### src/rtl/display_timing_if.sv
// Bundle between the display timing generator and its consumer: the pixel
// strobe goes in; counts, syncs and frame-address controls come out.
interface display_timing_if;
   logic       Enable;
   logic [9:0] HCount;
   logic [9:0] VCount;
   logic       HSync;
   logic       VSync;
   logic       VideoOn;
   logic       IncAddr1;
   logic       ResetAddr1;
   logic       FrameStart;

   modport master (
      input  Enable,
      output HCount, VCount, HSync, VSync, VideoOn, IncAddr1, ResetAddr1, FrameStart
   );

   modport slave (
      output Enable,
      input  HCount, VCount, HSync, VSync, VideoOn, IncAddr1, ResetAddr1, FrameStart
   );
endinterface

### src/rtl/display_timing.sv
// Raster timing generator: pixel/line counters with registered sync, blanking
// and frame-address decodes that stay cycle-aligned with the counts.
module display_timing #(
   parameter int H_ACTIVE = 640,
   parameter int H_FP     = 16,
   parameter int H_SYNC   = 96,
   parameter int H_BP     = 48,
   parameter int V_ACTIVE = 480,
   parameter int V_FP     = 10,
   parameter int V_SYNC   = 2,
   parameter int V_BP     = 33
) (
   input  logic             clk,
   input  logic             Reset,
   display_timing_if.master bus
);

   localparam int H_TOTAL = H_ACTIVE + H_FP + H_SYNC + H_BP;
   localparam int V_TOTAL = V_ACTIVE + V_FP + V_SYNC + V_BP;

   localparam logic [9:0] H_LAST   = 10'(H_TOTAL - 1);
   localparam logic [9:0] V_LAST   = 10'(V_TOTAL - 1);
   localparam logic [9:0] H_VIS    = 10'(H_ACTIVE);
   localparam logic [9:0] V_VIS    = 10'(V_ACTIVE);
   localparam logic [9:0] HS_FIRST = 10'(H_ACTIVE + H_FP);
   localparam logic [9:0] HS_LAST  = 10'(H_ACTIVE + H_FP + H_SYNC - 1);
   localparam logic [9:0] VS_FIRST = 10'(V_ACTIVE + V_FP);
   localparam logic [9:0] VS_LAST  = 10'(V_ACTIVE + V_FP + V_SYNC - 1);

   logic [9:0] hcnt_q, hcnt_d;
   logic [9:0] vcnt_q, vcnt_d;
   logic       hsync_q, hsync_d;
   logic       vsync_q, vsync_d;
   logic       von_q, von_d;
   logic       rstaddr_q, rstaddr_d;
   logic       fstart_q, fstart_d;

   // Reset parks the position on the last pixel so the first enabled edge lands on (0,0).
   always_comb begin
      hcnt_d = hcnt_q;
      vcnt_d = vcnt_q;
      if (Reset) begin
         hcnt_d = H_LAST;
         vcnt_d = V_LAST;
      end else if (bus.Enable) begin
         if (hcnt_q == H_LAST) begin
            hcnt_d = '0;
            vcnt_d = (vcnt_q == V_LAST) ? '0 : vcnt_q + 10'd1;
         end else begin
            hcnt_d = hcnt_q + 10'd1;
         end
      end
   end

   // Decoding the next position lets the registered flags line up with the counts.
   always_comb begin
      hsync_d   = !((hcnt_d >= HS_FIRST) && (hcnt_d <= HS_LAST));
      vsync_d   = !((vcnt_d >= VS_FIRST) && (vcnt_d <= VS_LAST));
      von_d     = (hcnt_d < H_VIS) && (vcnt_d < V_VIS);
      rstaddr_d = (hcnt_d == H_LAST) && (vcnt_d == V_LAST);
      fstart_d  = (hcnt_d == '0) && (vcnt_d == '0);
      if (Reset) begin
         hsync_d   = 1'b1;
         vsync_d   = 1'b1;
         von_d     = 1'b0;
         rstaddr_d = 1'b1;
         fstart_d  = 1'b0;
      end
   end

   always_ff @(posedge clk) begin
      hcnt_q    <= hcnt_d;
      vcnt_q    <= vcnt_d;
      hsync_q   <= hsync_d;
      vsync_q   <= vsync_d;
      von_q     <= von_d;
      rstaddr_q <= rstaddr_d;
      fstart_q  <= fstart_d;
   end

   assign bus.HCount     = hcnt_q;
   assign bus.VCount     = vcnt_q;
   assign bus.HSync      = hsync_q;
   assign bus.VSync      = vsync_q;
   assign bus.VideoOn    = von_q;
   assign bus.ResetAddr1 = rstaddr_q;
   assign bus.FrameStart = fstart_q;
   // Gated by the live strobe so stalled cycles never advance the frame address.
   assign bus.IncAddr1   = von_q & bus.Enable;

endmodule

### src/flat_wrapper.sv
// flat-port wrapper written by rule: the top's interface ports become plain ports
module display_timing_flat 
#(
   parameter int H_ACTIVE = 640,
   parameter int H_FP     = 16,
   parameter int H_SYNC   = 96,
   parameter int H_BP     = 48,
   parameter int V_ACTIVE = 480,
   parameter int V_FP     = 10,
   parameter int V_SYNC   = 2,
   parameter int V_BP     = 33
)
  (clk, Reset, bus_Enable, bus_HCount, bus_VCount, bus_HSync, bus_VSync, bus_VideoOn, bus_IncAddr1, bus_ResetAddr1, bus_FrameStart);
  display_timing_if bus_i ();
  input  logic clk;
  input  logic Reset;
  input wire logic [$bits(bus_i.Enable)-1:0] bus_Enable;
  output wire logic [$bits(bus_i.HCount)-1:0] bus_HCount;
  output wire logic [$bits(bus_i.VCount)-1:0] bus_VCount;
  output wire logic [$bits(bus_i.HSync)-1:0] bus_HSync;
  output wire logic [$bits(bus_i.VSync)-1:0] bus_VSync;
  output wire logic [$bits(bus_i.VideoOn)-1:0] bus_VideoOn;
  output wire logic [$bits(bus_i.IncAddr1)-1:0] bus_IncAddr1;
  output wire logic [$bits(bus_i.ResetAddr1)-1:0] bus_ResetAddr1;
  output wire logic [$bits(bus_i.FrameStart)-1:0] bus_FrameStart;
  assign bus_i.Enable = bus_Enable;
  assign bus_HCount = bus_i.HCount;
  assign bus_VCount = bus_i.VCount;
  assign bus_HSync = bus_i.HSync;
  assign bus_VSync = bus_i.VSync;
  assign bus_VideoOn = bus_i.VideoOn;
  assign bus_IncAddr1 = bus_i.IncAddr1;
  assign bus_ResetAddr1 = bus_i.ResetAddr1;
  assign bus_FrameStart = bus_i.FrameStart;
  display_timing #(.H_ACTIVE(H_ACTIVE), .H_FP(H_FP), .H_SYNC(H_SYNC), .H_BP(H_BP), .V_ACTIVE(V_ACTIVE), .V_FP(V_FP), .V_SYNC(V_SYNC), .V_BP(V_BP)) u_core (.clk(clk), .Reset(Reset), .bus(bus_i));
endmodule
### config.mk
export PLATFORM = asap7
export DESIGN_NAME = display_timing_flat
export DESIGN_NICKNAME = d
export VERILOG_FILES = /design/src/rtl/display_timing_if.sv /design/src/rtl/display_timing.sv /design/src/flat_wrapper.sv
export SDC_FILE = /design/constraint.sdc
export NUM_CORES = 1
export LEC_CHECK = 0
export BUFFER_PORTS_ARGS = -buffer_cell BUFx2_ASAP7_75t_R
export CAP_MARGIN = 20
export CORE_MARGIN = 1
export CORE_UTILIZATION = 50
export CORNER = TC
export CTS_CLUSTER_DIAMETER = 50
export DETAILED_ROUTE_END_ITERATION = 7
export PLACE_DENSITY = 0.73
export SYNTH_ARGS = -nofsm -noshare
export SYNTH_HDL_FRONTEND = slang
export SYNTH_SLANG_ARGS = --single-unit
### constraint.sdc
# times in ps, capacitances in fF
create_clock -name clk -period 417 [get_ports clk]
set_input_delay 83.4 -clock clk [delete_from_list [all_inputs] [get_ports clk]]
set_output_delay 83.4 -clock clk [all_outputs]
set_load 3 [all_outputs]
==> results.md, run 1 <==
* Vias at 1751
* Max-cap violations at 0
* Clock latency on the worst-skew pair at between 50 and 60 ps
* Post-CTS resize count at 0
* First-pass GRT wire length at just over 700 um
* Area share of the largest cell type after synthesis at 33.1%
* Max stage delay on crit path at 83 ps
* Worst Skew at between 4 and 5 ps
* Status: complete, no violations
* # IOs at 29
* Vias in the first global route at between 1500 and 2000
* Global route total overflow at 0
* Crit. End Element: flip-flop
* Slew Viols, Final at 0
* Post-synthesis adder-cell area fraction at 0%
* Die H at roughly 8.6 um
* CTS tree: done
* DRT iter0 DRCs at 34
* Hold_buf cts at 0
* Yosys cell types at 29
* Slowest-stage cell, CP: DFFHQNx1
* Total Wirelength at between 400 and 500 um
* R2R depth at 7
* WP data required at 456 ps
* Critical path cell sequence: INVx2 -> AND5x1 -> NAND2x1 -> OR5x1 -> XNOR2x2 -> OR5x1 -> AND4x2
* Yosys reg bits at 25
* Startpoint types: flip-flop
* Crit path DAT at 405 ps
* Final setup fails at 0
* Compound-gate portion of the synthesized area at roughly 13%
* Main combinational cell family by area after synthesis: simple AND/OR/NAND/NOR gates
* PwrDens at 8070 nW/um^2
* Die W at about 8.6 um
* PnR Total Power at 202 uW
* Placer congestion estimate at ~0.51
* DIE AREA at 74.5 um^2
* Clk buf depth at 2
* Tightest Pin Transition at ~96 ps
* Synth Warn # at 1
* Row cnt at 24
* Cells after Synth at about 190
* Hold path depth at 3
* GRT Total Usage at under 10%
* RSZ-0062 raised after global routing: false
* Worst min-delay path startpoint: bus_Enable
* Crit-path most repeated cell: OR5x1
* CTS clk-pin slew, worst paths at 42 ps
* Register cell area after layout at about 7.3 um^2
* Worst Path Max Fanout at 8
* Top cells by area, synth: DFFHQNx1 (33%), INVx1 (6.0%), NOR2x1 (5.6%)
* VDD IR max at between 2 and 2.5 mV
* Post-synthesis simple-gate area fraction at approximately 37%
* Post-synthesis xor/xnor area fraction at under 10%
* Post-synthesis async set-or-reset flop share at 0%
* Top achievable clock speed at ~2.7 GHz
* Setup CP Type: flip-flop to flip-flop
* Largest net degree at the start of global routing at 24
* Ys flop type: DFFHQNx1
* Detailed Routing Iterations Pass 1 at 2
* Max_slew headroom at a little over two thirds
* Synth-to-layout area growth at 13.6%
* Synthesized cell area at approximately 22 um^2
* Drt drc at 0
* CP top delay family: simple AND/OR/NAND/NOR gates
* WHS Endpoint: u_core.bus.HCount[0]
* Syn nets at around 190
* Antenna Nets Post-Route at 0
* Core area at between 40 and 50 um^2
* Register area share after synthesis at about a third
* Avg WL per Cell at around 1.8 um
* I/O Buffers at 28
* Class of the worst hold path: input port to flip-flop
* Post-CTS setup buffer count at 0
* DP Wirelength at 365 um
* Starting Density at 51.5%
* Final Hold Viols at 0
* # fillers at around 240
* Worst r2r src: u_core.bus.HCount[0]
* Tcrit/Tclk final at 87.8%
* Setup TNS Final at 0 ps
* CTS sink cnt at 25
* # diodes at 0
* Post-synthesis average cell area at 0.119 um^2
* Final hold slack at 64.0 ps
* Static leakage at between 0.02 and 0.025 uW
* Total CTS buffers at 3
* CTS H-tree depth at 1
* R2r setup slk at 51 ps
* Synth area leader: DFFHQNx1
* RR Endpoint: u_core.bus.VideoOn
* Footprint of the multi-input gates at approximately 12 um^2
* Clock root cell: BUFx2
* Crit path buffers/inverters at 1
* Layout net count at between 200 and 250
* Layout cell share with drive strength beyond 1 at 33.8%
* Mean number of vias per cell at ~6.8
* Min cycle time layout at ~370 ps
-- final cells by class --
type	count	area share (%)
Inverter	34	6.18
Tap cell	48	5.60
Clock buffer	4	1.69
Sequential cell	25	29.2
Timing Repair Buffer	29	8.52
Multi-Input combinational cell	118	48.8
-- worst max path at each step --
stage	start	end	depth (start not counted)
floorplan	u_core.bus.HCount[3]	u_core.bus.VideoOn	9
global placement	bus_Enable	u_core.bus.VideoOn	7
detailed placement	bus_Enable	u_core.bus.VideoOn	7
CTS	u_core.bus.HCount[3]	u_core.bus.VideoOn	7
global route	u_core.bus.HCount[0]	u_core.bus.VideoOn	7
finish	u_core.bus.HCount[0]	u_core.bus.VideoOn	7
-- worst min-delay path: stages --
cell and delay, ps:
BUFx2 18, XOR2x2 23, NAND2x1 9
-- per-stage QoR --
step	cell area [um^2]	setup slack (ps)	instances	util, %
2_1_floorplan	22.0	79.8	185	-
3_3_place_gp	24.6	48.2	254	57.5
3_5_place_dp	24.6	47.3	254	57.5
4_1_cts	25.0	52.3	258	58.5
5_1_grt	25.0	42.5	258	58.5
6_report	25.0	50.9	258	58.5
-- power breakdown --
part / internal [uW] / switching (uW) / leakage (uW) / total [uW]
Clock: 17.5 / 21.5 / 0.000512 / 39.1
Sequential: 80.6 / 9.21 / 0.00547 / 89.8
Combinational: 34.2 / 38.6 / 0.0170 / 72.7
Total: 132 / 69.3 / 0.0230 / 202
-- kinds of logic (layout without fill, tap and decap cells) --
family                    after synthesis  in the layout
xor gates and xnor gates                8              8
AOI/OAI and AO/OA                      26             26
and+or+nand+nor                        84             84
DFF                                    25             25
buffers and inverters                  42             67
-- state kept, by name, summed over array words and instances (netlist names) --
signal / cells
u_core.bus.VideoOn: 1
u_core.bus.VSync: 1
u_core.bus.HCount: 10
u_core.bus.ResetAddr1: 1
u_core.bus.VCount: 10
u_core.bus.HSync: 1
u_core.bus.FrameStart: 1
-- synth_stat cells (5+ instances only) --
cell      instances
AND2x2            8
AND3x1            7
AND4x1            6
AND5x1            8
AO21x1           10
BUFx6f            5
DFFHQNx1         25
INVx1            30
NAND2x1           8
NOR2x1           14
OA211x2           6
OR2x2             6
OR3x1            10
OR5x1            10
XNOR2x2           6
-- routing by layer --
layer  GRT usage (%)  up-vias  routed length, um
M1                 -      694                  -
M2              15.6      916                165
M3              15.4      121                227
M4              2.72       20                 44
M5              1.94        0                 17
M6                 0        0                  0
M7                 0        -                  0
-- cell usage in the layout (no fill, tap or decap) --
cell type and n:
AND2x2 8, AND3x1 7, AND4x1 6, AND4x2 2
AND5x1 8, AO21x1 10, AO221x1 1, AOI211x1 1
AOI21x1 2, BUFx10 1, BUFx2 31, BUFx3 1
DFFHQNx1 25, INVx1 30, INVx2 4, NAND2x1 8
NOR2x1 14, OA211x2 6, OA21x2 4, OAI21x1 1
OAI22x1 1, OR2x2 6, OR3x1 10, OR4x1 4
OR4x2 1, OR5x1 10, XNOR2x1 1, XNOR2x2 6
XOR2x2 1
Power figures use the tool's default switching activity.
==> run 2, diff against run 1 <==
--- a/config.mk
+++ b/config.mk
@@ -6,13 +6,15 @@
 export NUM_CORES = 1
 export LEC_CHECK = 0
 export BUFFER_PORTS_ARGS = -buffer_cell BUFx2_ASAP7_75t_R
-export CAP_MARGIN = 20
+export CAP_MARGIN = 10
 export CORE_MARGIN = 1
 export CORE_UTILIZATION = 50
 export CORNER = TC
 export CTS_CLUSTER_DIAMETER = 50
 export DETAILED_ROUTE_END_ITERATION = 7
+export MAX_ROUTING_LAYER = M5
 export PLACE_DENSITY = 0.73
+export RECOVER_POWER = 25
 export SYNTH_ARGS = -nofsm -noshare
 export SYNTH_HDL_FRONTEND = slang
 export SYNTH_SLANG_ARGS = --single-unit
==> results.md, run 2 (synthesized netlist as in run 1, its figures left out) <==
* Clock latency on the worst-skew pair at around 54 ps
* R2R depth at 7
* Die W at roughly 8.6 um
* Synth-to-layout area growth at 14.6%
* Mean number of vias per cell at between 6 and 7
* Starting Density at between 50% and 60%
* Hold path depth at 3
* Layout net count at 214
* Top achievable clock speed at around 2.8 GHz
* M2 global-route usage at about 16%
* Hold_buf cts at 0
* Global route total overflow at 0
* WHS Endpoint: u_core.bus.HCount[0]
* Clk buf depth at 2
* Crit. End Element: flip-flop
* # diodes at 0
* Total CTS buffers at 3
* Antenna Nets Post-Route at 0
* Vias in the first global route at about 1700
* Post-CTS resize count at 0
* DIE AREA at roughly 75 um^2
* Detailed Routing Iterations Pass 1 at 3
* CTS clk-pin slew, worst paths at slightly below 50 ps
* First-pass GRT wire length at 719 um
* DP Wirelength at about 360 um
* WP data required at ~460 ps
* M4 Usage GRT at under 10%
* VDD IR max at between 2 and 2.5 mV
* Min cycle time layout at about 360 ps
* GRT Total Usage at between 9 and 10%
* Tcrit/Tclk final at 86.3%
* Tightest Pin Transition at 94.2 ps
* Final Hold Viols at 0
* Drt drc at 0
* Class of the worst hold path: input port to flip-flop
* # fillers at about 250
* CTS tree: done
* Layout cell share with drive strength beyond 1 at 33.8%
* GRT Max-Usage Layer: M2
* Die H at around 8.6 um
* Crit path DAT at approximately 410 ps
* DRT iter0 DRCs at 38
* Worst min-delay path startpoint: bus_Enable
* Total Wirelength at around 460 um
* Worst Path Max Fanout at 8
* Placer congestion estimate at about 0.57
* RR Endpoint: u_core.bus.VideoOn
* Commonest cells after routing, fill and taps aside: BUFx2 (31), INVx1 (30), DFFHQNx1 (25)
* Max_slew headroom at between 70% and 80%
* Setup TNS Final at 0 ps
* Max-cap violations at 0
* Clock root cell: BUFx2
* M3 usage at between 10% and 20%
* Row cnt at 24
* Startpoint types: flip-flop
* Status: complete, no violations
* Largest net degree at the start of global routing at 24
* R2r setup slk at roughly 57 ps
* CTS sink cnt at 25
* Post-CTS setup buffer count at 0
* Worst Skew at about 7 ps
* Avg WL per Cell at between 1.5 and 2 um
* Slew Viols, Final at 0
* CTS H-tree depth at 1
* DP Worst Slack at 50.1 ps
* Final setup fails at 0
* Static leakage at 0.0234 uW
* PwrDens at 8610 nW/um^2
* Vias at 1781
* Commonest non-fill, non-tap cell in the layout: BUFx2
* RSZ-0062 raised after global routing: false
* Core area at 42.7 um^2
* # IOs at 29
* Fin worst setup slack at 57.0 ps
* Worst r2r src: u_core.bus.HCount[0]
* I/O Buffers at 28
* Setup CP Type: flip-flop to flip-flop
run 2: how the worst max path moves through the flow:
stage / startpoint / to / slack (ps) / cells past startpoint
finish: u_core.bus.HCount[0] / u_core.bus.VideoOn / 57 / 7
global route: u_core.bus.HCount[0] / u_core.bus.VideoOn / 47 / 7
CTS: u_core.bus.HCount[0] / u_core.bus.VideoOn / 59 / 7
detailed placement: bus_Enable / u_core.bus.VideoOn / 50 / 7
global placement: bus_Enable / u_core.bus.VideoOn / 48 / 7
floorplan: u_core.bus.HCount[3] / u_core.bus.VideoOn / 80 / 9
run 2: stage by stage:
| step | std cells | hold WS, ps | util, % | total power (uW) | area (um^2) |
|---|---|---|---|---|---|
| after floorplan | 185 | 64.8 | - | 156 | 22.0 |
| after global placement | 254 | 69.8 | 57.5 | 165 | 24.6 |
| after detailed placement | 254 | 70.0 | 57.5 | 165 | 24.6 |
| after CTS | 258 | 60.9 | 59.1 | 218 | 25.2 |
| after global routing | 258 | 60.7 | 59.1 | 223 | 25.2 |
| final | 258 | 61.1 | 59.1 | 217 | 25.2 |
run 2: area by class of cell:
cell class,count,area [um^2],share of cell area [%]
multi-input cells,118,12.2,48.4
flip-flops and latches,25,7.29,28.9
repair buffers,29,2.13,8.44
inverters,34,1.55,6.13
well taps,48,1.40,5.55
clock buffers,4,0.656,2.60
run 2: power by group:
| group | internal [uW] | leakage, uW | total [uW] | switching [uW] |
|---|---|---|---|---|
| logic | 34.1 | 0.0170 | 72.3 | 38.2 |
| clock network | 31.2 | 0.000921 | 55.0 | 23.8 |
| registers | 80.6 | 0.00547 | 89.8 | 9.23 |
run 2: worst max-delay path: stages, from the launching register on:
cell	delay [ps]
DFFHQNx1	85
INVx2	19
AND5x1	58
NAND2x1	31
OR5x1	61
XNOR2x2	36
OR5x1	25
AND4x2	36
run 2: routing by layer:
metal	vias up	routed length [um]
M2	932	170
M7	-	0
M1	694	-
M6	0	0
M4	29	37
M5	0	24
M3	126	223
==> run 3, diff against run 2 <==
--- a/config.mk
+++ b/config.mk
@@ -5,15 +5,15 @@
 export SDC_FILE = /design/constraint.sdc
 export NUM_CORES = 1
 export LEC_CHECK = 0
-export BUFFER_PORTS_ARGS = -buffer_cell BUFx2_ASAP7_75t_R
 export CAP_MARGIN = 10
 export CORE_MARGIN = 1
 export CORE_UTILIZATION = 50
 export CORNER = TC
 export CTS_CLUSTER_DIAMETER = 50
 export DETAILED_ROUTE_END_ITERATION = 7
+export DONT_BUFFER_PORTS = 1
 export MAX_ROUTING_LAYER = M5
-export PLACE_DENSITY = 0.73
+export PLACE_DENSITY = 0.68
 export RECOVER_POWER = 25
 export SYNTH_ARGS = -nofsm -noshare
 export SYNTH_HDL_FRONTEND = slang
==> results.md, run 3 (synthesized netlist as in run 1, its figures left out) <==
* PnR Total Power at roughly 190 uW
* Max stage delay on crit path at just over 80 ps
* Final Util at 53.4%
* CTS sink cnt at 25
* Layout net count at between 150 and 200
* Slew Viols, Final at 0
* Row cnt at 24
* Synth-to-layout area growth at 3.58%
* Critical path cell sequence: INVx1 -> AND5x1 -> NAND2x1 -> BUFx3 -> NOR2x1 -> XNOR2x2 -> OR5x1 -> OR4x1
* Tightest Pin Transition at approximately 70 ps
* Clock root cell: BUFx2
* Status: complete, no violations
* Global route total overflow at 0
* CTS H-tree depth at 1
* Critical path endpoint: u_core.bus.VSync
* Hold_buf cts at 0
* Total CTS buffers at 3
* CTS tree: done
* CP top delay family: simple AND/OR/NAND/NOR gates
* CP Depth at 8
* Final Hold Viols at 0
* Worst r2r src: u_core.bus.HCount[0]
* Vias at between 1500 and 2000
* Worst Skew at ~4.7 ps
* DP Worst Slack at ~58 ps
* Slowest-stage cell, CP: DFFHQNx1
* Drt drc at 0
* First-pass GRT wire length at a little over 700 um
* # diodes at 0
* Die W at between 8 and 9 um
* Placer congestion estimate at ~0.54
* RR Endpoint: u_core.bus.VSync
* Commonest non-fill, non-tap cell in the layout: INVx1
* Total Wirelength at between 400 and 500 um
* R2R depth at 8
* Tcrit/Tclk final at 90.1%
* Avg WL per Cell at between 1.5 and 2 um
* Min cycle time layout at ~380 ps
* Class of the worst hold path: input port to flip-flop
* DRT iter0 DRCs at 85
* Commonest cells after routing, fill and taps aside: INVx1 (32), DFFHQNx1 (25), NOR2x1 (14)
* VDD IR max at 1.36 mV
* Fin worst setup slack at between 40 and 50 ps
* Setup TNS Final at 0 ps
* WP data required at 470 ps
* Non-filler cells, final at 230
* PwrDens at around 8000 nW/um^2
* Crit path buffers/inverters at 2
* Final setup fails at 0
* Top achievable clock speed at 2.66 GHz
* CTS clk-pin slew, worst paths at around 42 ps
* Worst Setup SP: u_core.bus.HCount[0]
* DP Wirelength at ~350 um
* DIE AREA at 74.5 um^2
* Antenna Nets Post-Route at 0
* Static leakage at around 0.019 uW
* Worst Path Max Fanout at 11
* Post-CTS setup buffer count at 0
* Mean number of vias per cell at 7.02
* Placed cells at around 230
* Layout cell share with drive strength beyond 1 at between 20% and 30%
* RSZ-0062 raised after global routing: false
* Vias in the first global route at approximately 1500
* Die H at ~8.6 um
* Crit path DAT at 429 ps
* Max-cap violations at 0
* I/O Buffers at 0
* Starting Density at 51.5%
* # IOs at 29
* R2r setup slk at 41 ps
* Startpoint types: flip-flop
* Crit. End Element: flip-flop
* Largest net degree at the start of global routing at 24
* Clk buf depth at 2
* Post-CTS resize count at 0
* Core area at about 43 um^2
* Setup CP Type: flip-flop to flip-flop
* GRT Total Usage at 9.65%
* Detailed Routing Iterations Pass 1 at 2
* Max_slew headroom at between 70% and 80%
* Clock latency on the worst-skew pair at slightly above 50 ps
run 3: changes by cell type in the layout (fill, tap and decap cells not counted):
cell	before	now
BUFx2	31	4
BUFx24	1	0
INVx1	30	32
INVx2	4	2
run 3: worst min path at each step:
stage,from,end,slack (ps),cells past startpoint
after detailed placement,u_core.bus.VCount[7],u_core.bus.VCount[7],70,1
final,Reset,u_core.bus.VCount[1],18,1
after CTS,Reset,u_core.bus.VCount[1],18,1
after global routing,Reset,u_core.bus.VCount[1],15,1
after floorplan,u_core.bus.VCount[7],u_core.bus.VCount[7],65,1
after global placement,u_core.bus.VCount[7],u_core.bus.VCount[7],69,1
run 3: area by class of cell:
class                   instances  area [um^2]
flip-flops and latches         25         7.29
fillers                       238         19.9
well taps                      48         1.40
clock buffers                   4        0.292
repair buffers                  1       0.0875
multi-input cells             118         12.2
inverters                      34         1.52
run 3: layer usage:
layer | GRT usage, % | up-vias | wire (um) | share of wire (%)
M2 | 16.6 | 824 | 168 | 37
M1 | - | 637 | - | -
M5 | 3.14 | 0 | 27 | 6.0
M6 | - | 0 | 0 | 0
M3 | 13.9 | 127 | 203 | 45
M7 | - | - | 0 | 0
M4 | 2.61 | 27 | 49 | 11
run 3: stage by stage:
stage                     hold slack (ps)  area [um^2]
after floorplan                      64.8         22.0
final                                18.4         22.8
after CTS                            17.8         22.8
after detailed placement             69.6         22.5
after global placement               68.9         22.5
after global routing                 14.8         22.8
run 3: report_power, final:
part | total (uW) | internal [uW] | switching [uW]
registers | 89.5 | 80.6 | 8.92
clock network | 31.4 | 9.83 | 21.6
logic | 64.7 | 29.1 | 35.6
